--- src/rtl/power_burst_seq.sv ---
// power_burst_seq
// Burst activity sequencer for an IO bank: runs BURST_LEN cycles of toggling
// activity, optionally separated by GAP_LEN idle cycles, REPEAT times
// (REPEAT=0 repeats until abort), then pulses done.
//
// Build option: define PWR_SEQ_LFSR_EN to drive act_data from a maximal-length
// Fibonacci LFSR (seed 1) instead of the default binary up-counter.
//
// Ports
//   clk        : system clock, rising edge
//   rst        : asynchronous, active-high reset
//   cfg_we     : config write strobe (honoured only while idle)
//   cfg_addr   : 0=BURST_LEN, 1=GAP_LEN, 2=REPEAT, 3=reserved
//   cfg_data   : config write data
//   start      : begin a sequence (level, ignored while busy)
//   abort      : return to IDLE next cycle from any state, no done pulse
//   act_en     : high during RUN
//   act_data   : activity pattern, advances once per RUN cycle
//   busy       : high in every state except IDLE
//   done       : one-cycle pulse on normal completion
//   burst_idx  : completed bursts in the current sequence
//
// state | meaning
// ------+--------------------------------------------------------
// IDLE  | waiting for start; config writes accepted
// RUN   | burst active, act_en=1, act_data advancing
// GAP   | inter-burst pause, act_en=0
// DONE  | single cycle with done=1, then back to IDLE
module power_burst_seq #(
  parameter int CNT_W = 8
) (
  input  logic             clk,
  input  logic             rst,
  input  logic             cfg_we,
  input  logic [1:0]       cfg_addr,
  input  logic [CNT_W-1:0] cfg_data,
  input  logic             start,
  input  logic             abort,
  output logic             act_en,
  output logic [CNT_W-1:0] act_data,
  output logic             busy,
  output logic             done,
  output logic [CNT_W-1:0] burst_idx
);

  typedef enum logic [1:0] {IDLE, RUN, GAP, DONE} state_t;

  localparam logic [CNT_W-1:0] ONE  = CNT_W'(1);
  localparam logic [CNT_W-1:0] ZERO = '0;

  state_t           state;
  logic [CNT_W-1:0] burst_len;
  logic [CNT_W-1:0] gap_len;
  logic [CNT_W-1:0] repeat_cnt;
  logic [CNT_W-1:0] timer;
  logic [CNT_W-1:0] burst_load;
  logic [CNT_W-1:0] data_next;
  logic [CNT_W-1:0] data_seed;
  logic             last_burst;

  // A burst of length 0 is treated as length 1; the timer counts down to 0.
  assign burst_load = (burst_len == ZERO) ? ZERO : burst_len - ONE;
  assign last_burst = (repeat_cnt != ZERO) && ((burst_idx + ONE) == repeat_cnt);

`ifdef PWR_SEQ_LFSR_EN
  // Tap masks (bit n-1 set for tap n) for common widths; 8-bit uses x^8+x^6+x^5+x^4+1.
  localparam logic [31:0] TAPS32 =
    (CNT_W == 4)  ? 32'h0000_000C :
    (CNT_W == 5)  ? 32'h0000_0014 :
    (CNT_W == 6)  ? 32'h0000_0030 :
    (CNT_W == 7)  ? 32'h0000_0060 :
    (CNT_W == 16) ? 32'h0000_D008 :
                    32'h0000_00B8;
  localparam logic [CNT_W-1:0] TAPS = TAPS32[CNT_W-1:0];

  assign data_seed = ONE;
  assign data_next = {act_data[CNT_W-2:0], ^(act_data & TAPS)};
`else
  assign data_seed = ZERO;
  assign data_next = act_data + ONE;
`endif

  // Configuration registers; writes land only while the sequencer is idle.
  always_ff @(posedge clk or posedge rst) begin
    if (rst) begin
      burst_len  <= ONE;
      gap_len    <= ZERO;
      repeat_cnt <= ONE;
    end else if (cfg_we && (state == IDLE)) begin
      case (cfg_addr)
        2'd0:    burst_len  <= cfg_data;
        2'd1:    gap_len    <= cfg_data;
        2'd2:    repeat_cnt <= cfg_data;
        default: ;
      endcase
    end
  end

  always_ff @(posedge clk or posedge rst) begin
    if (rst) begin
      state     <= IDLE;
      timer     <= ZERO;
      burst_idx <= ZERO;
      act_en    <= 1'b0;
      busy      <= 1'b0;
      done      <= 1'b0;
      act_data  <= data_seed;
    end else begin
      done <= 1'b0;
      if (state == RUN) act_data <= data_next;

      if (abort) begin
        state     <= IDLE;
        act_en    <= 1'b0;
        busy      <= 1'b0;
        burst_idx <= ZERO;
      end else begin
        case (state)
          IDLE: begin
            if (start) begin
              state     <= RUN;
              timer     <= burst_load;
              burst_idx <= ZERO;
              act_en    <= 1'b1;
              busy      <= 1'b1;
            end
          end
          RUN: begin
            if (timer == ZERO) begin
              burst_idx <= burst_idx + ONE;
              if (last_burst) begin
                state  <= DONE;
                act_en <= 1'b0;
                done   <= 1'b1;
              end else if (gap_len != ZERO) begin
                state  <= GAP;
                timer  <= gap_len - ONE;
                act_en <= 1'b0;
              end else begin
                // Back-to-back bursts: stay in RUN and reload.
                timer <= burst_load;
              end
            end else begin
              timer <= timer - ONE;
            end
          end
          GAP: begin
            if (timer == ZERO) begin
              state  <= RUN;
              timer  <= burst_load;
              act_en <= 1'b1;
            end else begin
              timer <= timer - ONE;
            end
          end
          DONE: begin
            state     <= IDLE;
            busy      <= 1'b0;
            burst_idx <= ZERO;
          end
          default: begin
            state  <= IDLE;
            act_en <= 1'b0;
            busy   <= 1'b0;
          end
        endcase
      end
    end
  end

endmodule

--- config.mk ---
export PLATFORM = asap7
export DESIGN_NAME = power_burst_seq
export DESIGN_NICKNAME = d
export VERILOG_FILES = /design/src/rtl/power_burst_seq.sv
export SDC_FILE = /design/constraint.sdc
export NUM_CORES = 1
export LEC_CHECK = 0
export BUFFER_PORTS_ARGS = -buffer_cell BUFx2_ASAP7_75t_R
export CAP_MARGIN = 30
export CORE_ASPECT_RATIO = 0.75
export CORE_UTILIZATION = 40
export CORNER = TC
export CTS_CLUSTER_SIZE = 16
export DETAILED_ROUTE_END_ITERATION = 6
export PLACE_DENSITY = 0.65
export SLEW_MARGIN = 30
export SYNTH_ARGS = -nofsm -noshare
export SYNTH_HDL_FRONTEND = slang
export SYNTH_SLANG_ARGS = --single-unit
--- constraint.sdc ---
# times in ps, capacitances in fF
create_clock -name clk -period 380 [get_ports clk]
set_input_delay 38 -clock clk [delete_from_list [all_inputs] [get_ports clk]]
set_output_delay 38 -clock clk [all_outputs]
set_load 2 [all_outputs]
After elaboration in Yosys (flattened, before gate mapping). Index checks and enable logic that the tools add are counted.

$add $sub $neg: 5. Multiply operators: 0. Divide/modulo/power cells: 0. Magnitude comparators: 0. Equal/unequal tests: 12. Shift operators: 0. Mux-type cells: 31. Bitwise logic cells: 1. Reduce and logical (&&, ||, !) cells: 20.

Operators by type and width (number): $mux W8 (9); $pmux W8 S3 (2); $sub A8 B1 Y8 const B (3); $add A8 B1 Y8 const B (2); $logic_not A8 Y1 (2); $reduce_bool A8 Y1 (2); $mux W2 (6); $mux W1 (11); $ne A3 B3 Y1 const B (3); $eq A8 B8 Y1 (1); $pmux W2 S4 (1); $reduce_and A2 Y1 (4); $reduce_and A4 Y1 (2); $reduce_bool A4 Y1 (2); $eq A2 B2 Y1 const B (3); $reduce_bool A3 Y1 (2); $reduce_and A5 Y1 (1); $eq A2 B1 Y1 const B (2); $logic_not A2 Y1 (2); $ne A4 B3 Y1 const B (1); $ne A3 B2 Y1 const B (1); $pmux W1 S3 (1); $reduce_and A3 Y1 (1); $logic_and A1 B1 Y1 (2); 3 further kinds (3).

Bits in registers: 53. Latch bits: 0. Memory bits (writable): 0. ROM bits: 0. Input bits: 15. Output and inout port bits: 19. Memories kept: 0.

Depth between registers and ports, before layout. Gate-level depths: netlist of the first run.

Depth after elaboration: 7. Depth in mapped cells: 8.

Least setup slack after synthesis of the first run. Ideal clock, no wire load.

Path type: reg2reg. Start point: register burst_idx[1]. End point: register timer[1]. Library setup time: 20.8 ps. Data arrival time: 312.9 ps. Slack: 46.3 ps. Cell stages (with the launch flop): 9. Buffers on the path: 2. Clock period less this slack: 333.7 ps. Path through: DFFASRHQNx1 BUFx6f OR3x1 OR4x2 NAND2x1 AOI221x1 BUFx6f AOI21x1 AO32x2.

Cells in the longest elaborated chain, start to end: 5.

Ends and longest elaborated chain: start, declared (RTL line 43) `output logic [CNT_W-1:0] burst_idx`; start signal, assigned (RTL line 130) `burst_idx <= burst_idx + ONE;`; $add A8 B1 Y8 (RTL line 63) `assign last_burst = (repeat_cnt != ZERO) && ((burst_idx + ONE) == repeat_cnt);`; $eq A8 B8 Y1 (RTL line 63); $logic_and A1 B1 Y1 (RTL line 63); $ne A3 B3 Y1 (no source line); $reduce_and A4 Y1 (no source line); end signal, assigned (RTL line 122) `timer <= burst_load;`; end signal, assigned (RTL line 137) `timer <= gap_len - ONE;`; end signal, assigned (RTL line 141) `timer <= burst_load;`; end, declared (RTL line 55) `logic [CNT_W-1:0] timer;`.

No other way between the ends. A chain may end at the register's enable or synchronous reset.

Final worst setup path of the first run.
Start point: register burst_idx[2]. End point: register timer[1].

The elaborated chain is that of the path after synthesis.

==> results of run 1 <==
[metrics by stage]
| stage | hold slack, ps | power (mW) | util [%] |
|---|---|---|---|
| floorplan | 48.7 | 0.695 | - |
| detailed placement | 64.1 | 0.752 | 46.1 |
| finish | 3.23 | 0.838 | 47.2 |
| CTS | 1.05 | 0.839 | 46.8 |
| global route | 0.209 | 0.871 | 47.2 |
| global placement | 62.3 | 0.748 | 46.1 |
[state kept, by name, summed over array words and instances, names as in the netlist]
register,count
burst_idx,8
done,1
state,2
repeat_cnt,8
gap_len,8
act_data,8
busy,1
timer,8
burst_len,8
act_en,1
[synth_stat cells, types with 6 or more instances]
cell type    instances  area share, %
DFFASRHQNx1         53             40
INVx1               40            3.5
OA21x2              40            8.2
NAND2x1             39            6.8
AO21x1              22            3.8
XNOR2x2             17            5.4
AND2x2              15            2.6
OR3x1               14            2.4
BUFx2               12            1.7
AND3x1              11            1.9
XOR2x2              11            3.5
AO221x1             10            2.9
OAI21x1             10            2.3
AOI21x1              6            1.4
BUFx6f               6            1.7
OR4x1                6            1.2
[metal layers]
metal / vias up / global-route usage (%) / wire [um]
M4: 16 / 1.97 / 88
M7: - / 0 / 0
M6: 0 / 0 / 0
M1: 1347 / - / -
M3: 200 / 12.3 / 427
M2: 1931 / 18.6 / 439
M5: 0 / 0.768 / 8
[cells by family (layout without fill, tap and decap cells)]
logic type             after synthesis  after routing  synth area share, %
AO/OA/AOI/OAI                      106            106                 23.9
XOR/XNOR                            28             28                 8.97
flip-flops                          53             53                 40.1
AND/OR/NAND/NOR                    106            106                 19.6
other                                1             53               0.0874
buffers and inverters               60            100                 7.28
[critical path: cells and delay by family (launching register included)]
kind	cells	cell delay (ps)
simple gates	3	129
compound gates	3	95
flops	1	80
buf+inv	1	33
[power by group through the flow]
stage / clock network (mW) / logic, mW / registers [mW]
after detailed placement: 0 / 0.424 / 0.329
final: 0.0879 / 0.426 / 0.324
after global routing: 0.0937 / 0.447 / 0.330
after CTS: 0.0898 / 0.426 / 0.324
after global placement: 0 / 0.421 / 0.327
after floorplan: 0 / 0.381 / 0.314
[worst paths after layout]
path	depth (start not counted)	to	slack, ps	from
min	2	act_en	3	rst
min reg2reg	1	act_en	62	act_en
max in group asynchronous	3	burst_len[1]	273	rst
max	7	timer[1]	25	burst_idx[2]
max reg2reg	7	timer[1]	25	burst_idx[2]
min in group clk	2	gap_len[6]	3	cfg_data[6]
[layout make-up]
type                            count  area, sq um  share of cell area [%]
Multi-Input combinational cell    240         26.3                    45.9
Timing Repair Buffer               51         3.88                    6.77
Tap cell                           70         2.04                    3.56
Sequential cell                    53         20.1                    35.1
Inverter                           41         1.82                    3.18
Clock inverter                      1       0.0729                   0.127
Clock buffer                        7        0.758                    1.32
Tie cell                           53         2.32                    4.05
==> flow_summary.yaml, run 1 <==
power_and_ir_drop:
  clkPwrFrac_pct: 10.5
  switching_share_pct: 38.0
  p_per_area_nw_per_um2: 14600
  intPower_mw: 0.519
  pwr-share-comb_pct: 50.9
  irDropWorstVdd_uv: 3530
  p_switching_mw: 0.319
  seqPwrFrac_pct: 38.6
  p_leak_nw: 39.4
global_routing:
  grt_overflow: 0
  grt_pass1_vias: 3117
  grt_max_degree: 31
  grt_pass1_wl_um: 1580
  grt_usage_pct: 6.88
floorplan:
  die_area_sq_um: 174
  rows: 35
  initial_core_util_pct: 41.2
  die_y_um: 11.7
  ioPinCount: 34
  coreArea_sq_um: 121
  die_w_um: 14.9
drt:
  drt-total-wl_um: 964
  wl_per_cell_um: 1.87
  ant_nets: 0
  vias_per_cell: 6.77
  drt_pass1_iterations: 3
  drt_iter0_drc: 81
  vias: 3494
  route.detailed.drc: 0
run_status:
  status: "complete, no violations"
sta:
  tns_ps: 0
  max_clock_freq_mhz: 2820
  period_share_pct: 93.4
  fin_crit_ps: 355
  setup_viol_count_final: 0
  relSlewSlack_pct: 56.2
  hold_violations: 0
  final_max_slew_viol_count: 0
  worst_slack_ps: 24.9
  clock_skew_ps: 4.14
  rsz0062_at_grt: "false"
  worst_pin_slew_ps: 140
finish:
  num_antenna_cells: 0
  final_area_sq_um: 57.3
  syn_to_final_growth_pct: 14.4
  n_fill_cell: 625
  final_nets: 460
  layout-drive-gt1-share_pct: 35.2
  finalNonFillerCells: 516
  final_cell_mix: "DFFASRHQNx1 (53), TIEHIx1 (53), BUFx2 (41)"
synthesis:
  synthesis.area_sq_um: 50.1
  async_reset_ff_share_pct: 100
  synth.avg_cell_area_sq_um: 0.141
  yosys_warnings: 1
  synth_flop_cell: "DFFASRHQNx1"
  syn_inst: 354
  ys_ff_latch: 53
  ys_types: 35
  synth_seq_area_share_pct: 40.1
clock_tree:
  clock-root-buffer: "BUFx4"
  cts_tree: "done"
  clock_latency_ps: 60
  cts_setup_buffers: 0
  cts_buffers: 5
  clock_path_buffers: 2
  worst_setup_hold_path_clk_slew_ps: 29
  htree_levels: 2
  postCtsHoldBufs: 1
  clock-sinks: 53
  cts_resized: 0
placement:
  hpwl_um: 739
  placed_cells: 501
  port_buffers: 33
  gp_congestion: 0.556
  dp_worst_setup_slack_ps: 27.9
  postPlaceCellArea_sq_um: 55.9
worst_setup_path:
  cp.arrival_ps: 398
  critPathSlowestCell: "DFFASRHQNx1"
  cpPeakStageDelay_ps: 80
  path_cells: "OR3x1, OR4x2, NAND2x1, AOI221x1, BUFx3, AOI21x1, AO32x2"
  crit_type: "flop to flop"
  crit_fanout: 11
  cp-end-kind: "flop"
  start_kind: "flop"
  required_ps: 423
run:
  cap_violations: 0
min_path:
  hp-class: "input pin to async pin"
Power figures use the tool's default switching activity.
==> run 2: changes to the inputs <==
--- a/config.mk
+++ b/config.mk
@@ -13,6 +13,7 @@
 export CTS_CLUSTER_SIZE = 16
 export DETAILED_ROUTE_END_ITERATION = 6
 export PLACE_DENSITY = 0.65
+export RECOVER_POWER = 25
 export SLEW_MARGIN = 30
 export SYNTH_ARGS = -nofsm -noshare
 export SYNTH_HDL_FRONTEND = slang
==> flow_summary.yaml, run 2 (synthesis results as in run 1) <==
finish:
  final_cell_mix: "DFFASRHQNx1 (53), TIEHIx1 (53), BUFx2 (42)"
  final_nets: 460
  fin_util_pct: 47.1
  syn_to_final_growth_pct: 14.3
  num_antenna_cells: 0
  n_fill_cell: 623
  layout-drive-gt1-share_pct: 35.0
sta:
  fin_crit_ps: 355
  tns_ps: 0
  clock_skew_ps: 4.14
  finalHoldWorstSlack_ps: 3.36
  final_max_slew_viol_count: 0
  period_share_pct: 93.4
  worst_pin_slew_ps: 266
  relSlewSlack_pct: 16.8
  setup_viol_count_final: 0
  hold_violations: 0
  rsz0062_at_grt: "false"
  max_clock_freq_mhz: 2820
drt:
  vias_per_cell: 6.77
  ant_nets: 0
  drt_iter0_drc: 81
  route.detailed.drc: 0
  wl_per_cell_um: 1.87
  drt_pass1_iterations: 3
  vias: 3494
  drt-total-wl_um: 964
floorplan:
  rows: 35
  die_area_sq_um: 174
  die_y_um: 11.7
  ioPinCount: 34
  die_w_um: 14.9
  initial_core_util_pct: 41.2
  coreArea_sq_um: 121
clock_tree:
  clock-sinks: 53
  cts_tree: "done"
  cts_resized: 0
  worst_setup_hold_path_clk_slew_ps: 29
  clock_latency_ps: 60
  clock_path_buffers: 2
  cts_buffers: 5
  htree_levels: 2
  clock-root-buffer: "BUFx4"
global_routing:
  grt_max_degree: 31
  grt_overflow: 0
  grt_pass1_vias: 3117
  grt_pass1_wl_um: 1580
  grt_busiest_layer: "M2"
  globalRoutem4Util_pct: 1.97
  grt_usage_pct: 6.88
  gr-usage-m2_pct: 18.6
  grt_util_m3_pct: 12.3
placement:
  hpwl_um: 739
  gp_congestion: 0.556
  port_buffers: 33
power_and_ir_drop:
  p_per_area_nw_per_um2: 14600
  irDropWorstVdd_uv: 3530
  p_leak_nw: 39.3
worst_setup_path:
  crit_type: "flop to flop"
  cp-end-kind: "flop"
  start_kind: "flop"
  cp.arrival_ps: 398
  required_ps: 423
  crit_fanout: 11
min_path:
  hp-class: "input pin to flop"
run_status:
  status: "complete, no violations"
run:
  cap_violations: 0
==> run 2: worst max-delay path, stage by stage, from the launching register on <==
cell and delay (ps):
DFFASRHQNx1 80, OR3x1 48, OR4x2 61, NAND2x1 20
AOI221x1 19, BUFx3 33, AOI21x1 35, AO32x2 40
==> run 2: stage by stage <==
| step | total power [mW] | instance area (sq um) | instances | setup WS [ps] |
|---|---|---|---|---|
| after floorplan | 0.695 | 52.3 | 406 | 46.3 |
| after global placement | 0.748 | 55.9 | 501 | 35.0 |
| after detailed placement | 0.752 | 55.9 | 501 | 27.9 |
| after CTS | 0.839 | 56.8 | 510 | 23.5 |
| after global routing | 0.871 | 57.2 | 516 | 8.83 |
| final | 0.838 | 57.2 | 516 | 24.9 |
==> run 2: path summary, 6_finish.rpt <==
| kind | startpoint | endpoint | slack (ps) | cells past startpoint |
|---|---|---|---|---|
| worst max register to register | burst_idx[2] | timer[1] | 25 | 7 |
| worst min register to register | act_en | act_en | 62 | 1 |
| worst max-delay path | burst_idx[2] | timer[1] | 25 | 7 |
| min in group asynchronous | rst | act_en | 40 | 2 |
| worst min-delay path | cfg_data[6] | gap_len[6] | 3 | 2 |
| max in group asynchronous | rst | burst_len[1] | 193 | 3 |
==> run 2: what timing repair did <==
action	4_1_cts	5_1_grt
endpoints found under the hold margin	2	14
hold buffers	1	6
setup buffers	0	0
==> run 2: report_power, final <==
group	leakage, nW	internal [mW]	switching (mW)
clock	0.981	0.0365	0.0514
combinational	29.1	0.241	0.185
sequential	9.24	0.242	0.0822
total	39.3	0.519	0.319
==> run 2: final cells by class <==
cell class	instances	area [sq um]	share of cell area [%]
Sequential cell	53	20.1	35.1
Clock inverter	1	0.0729	0.127
Timing Repair Buffer	51	3.86	6.75
Clock buffer	7	0.758	1.32
Tap cell	70	2.04	3.57
Tie cell	53	2.32	4.05
Inverter	41	1.81	3.16
Multi-Input combinational cell	240	26.3	45.9
==> run 2: layer usage <==
metal | routed length (um) | vias to the layer above
M1 | - | 1347
M2 | 439 | 1931
M3 | 427 | 200
M4 | 88 | 16
M5 | 8 | 0
M6 | 0 | 0
M7 | 0 | -
==> run 3: changes to the inputs <==
==> constraint.sdc (replaced) <==
# times in ps, capacitances in fF
create_clock -name clk -period 395 [get_ports clk]
set_input_delay 39.5 -clock clk [delete_from_list [all_inputs] [get_ports clk]]
set_output_delay 39.5 -clock clk [all_outputs]
set_load 2 [all_outputs]
==> flow_summary.yaml, run 3 (synthesis results as in run 1) <==
sta:
  setup_viol_count_final: 0
  final_max_slew_viol_count: 0
  relSlewSlack_pct: 27.8
  clock_skew_ps: 4.59
  rsz0062_at_grt: "false"
  hold_violations: 0
  tns_ps: 0
  period_share_pct: 96.4
  max_clock_freq_mhz: 2630
  worst_pin_slew_ps: 231
  fin_crit_ps: 381
drt:
  drt_iter0_drc: 55
  route.detailed.drc: 0
  wl_m2_um: 433
  drt_pass1_iterations: 4
  drt-total-wl_um: 939
  ant_nets: 0
  wl_per_cell_um: 1.85
  wl_m4_um: 96
  m3WireLength_um: 397
  vias: 3484
  vias_per_cell: 6.87
min_path:
  hp-class: "input pin to flop"
  worstHoldStart: "cfg_data[4]"
  whs_endpoint: "burst_len[4]"
  hold_depth: 2
power_and_ir_drop:
  p_per_area_nw_per_um2: 14200
  p_leak_nw: 38.6
  irDropWorstVdd_uv: 3070
  fin_total_pwr_mw: 0.801
clock_tree:
  clock-root-buffer: "BUFx4"
  clock-sinks: 53
  worst_setup_hold_path_clk_slew_ps: 29
  cts_setup_buffers: 0
  clock_path_buffers: 2
  postCtsHoldBufs: 0
  clock_latency_ps: 59
  htree_levels: 2
  cts_resized: 0
  cts_buffers: 5
  cts_tree: "done"
worst_setup_path:
  cp-end-kind: "flop"
  worstReg2RegEnd: "timer[4]"
  worstReg2RegStart: "burst_idx[1]"
  required_ps: 438
  start_kind: "flop"
  crit_type: "flop to flop"
  cp.arrival_ps: 424
  crit_fanout: 8
  r2r_setup_slack_ps: 14
  crit_start: "burst_idx[1]"
  reg2reg_depth: 8
floorplan:
  rows: 35
  die_area_sq_um: 174
  die_w_um: 14.9
  ioPinCount: 34
  initial_core_util_pct: 41.2
  coreArea_sq_um: 121
  die_y_um: 11.7
global_routing:
  grt_usage_pct: 6.54
  grt_pass1_wl_um: 1490
  grt_pass1_vias: 3050
  grt_overflow: 0
  grt_max_degree: 31
run_status:
  status: "complete, no violations"
finish:
  syn_to_final_growth_pct: 13.0
  num_antenna_cells: 0
  final_nets: 452
  layout-drive-gt1-share_pct: 33.6
  final_cell_mix: "DFFASRHQNx1 (53), TIEHIx1 (53), INVx1 (40), OA21x2 (40), NAND2x1 (39)"
run:
  cap_violations: 0
placement:
  hpwl_um: 712
  gp_congestion: 0.551
  port_buffers: 33
## run 3: changes by cell type in the layout (fill, tap and decap cells not counted), sizes merged
cell and delta:
BUF -8, INV -1
## run 3: final cells by class
type	count	area (sq um)
Multi-Input combinational cell	240	26.3
Clock buffer	7	0.758
Inverter	41	1.81
Timing Repair Buffer	43	3.27
Sequential cell	53	20.1
Tie cell	53	2.32
Fill cell	618	64.9
Tap cell	70	2.04
## run 3: power by group
part           switching (mW)  total [mW]  internal [mW]
combinational           0.177       0.408          0.231
clock                  0.0478      0.0820         0.0341
sequential             0.0781       0.311          0.232
## run 3: critical path, stage by stage, from the launching register on
cell and delay [ps]:
DFFASRHQNx1 81, BUFx3 31, OR5x1 53, XNOR2x2 31, OR3x1 30, AOI221x1 47
BUFx3 38, AO221x1 28, AO22x2 23
## run 3: metrics by stage
step                area [sq um]  util, %  worst slack [ps]  std cells  hold WS [ps]
floorplan                   52.3        -              61.3        406          50.2
global route                56.6     46.6              6.97        507          1.22
detailed placement          55.7     45.8              16.2        498          63.7
global placement            55.7     45.8              19.8        498          62.5
finish                      56.6     46.6              14.2        507          2.67
CTS                         56.4     46.5              10.7        505          3.91
## run 3: worst max path at each step
stage	slack, ps	endpoint	depth (start not counted)
finish	14	timer[4]	8
global placement	20	timer[1]	6
detailed placement	16	timer[5]	7
global route	7	timer[4]	8
floorplan	61	timer[1]	8
CTS	11	timer[5]	7
## run 3: layer usage
| layer | vias to the layer above | GRT usage, % | share of wire [%] |
|---|---|---|---|
| M1 | 1330 | - | - |
| M2 | 1931 | 17.4 | 46 |
| M3 | 206 | 11.3 | 42 |
| M4 | 17 | 2.66 | 10 |
| M5 | 0 | 0.792 | 1.2 |
| M6 | 0 | 0 | 0 |
| M7 | - | 0 | 0 |
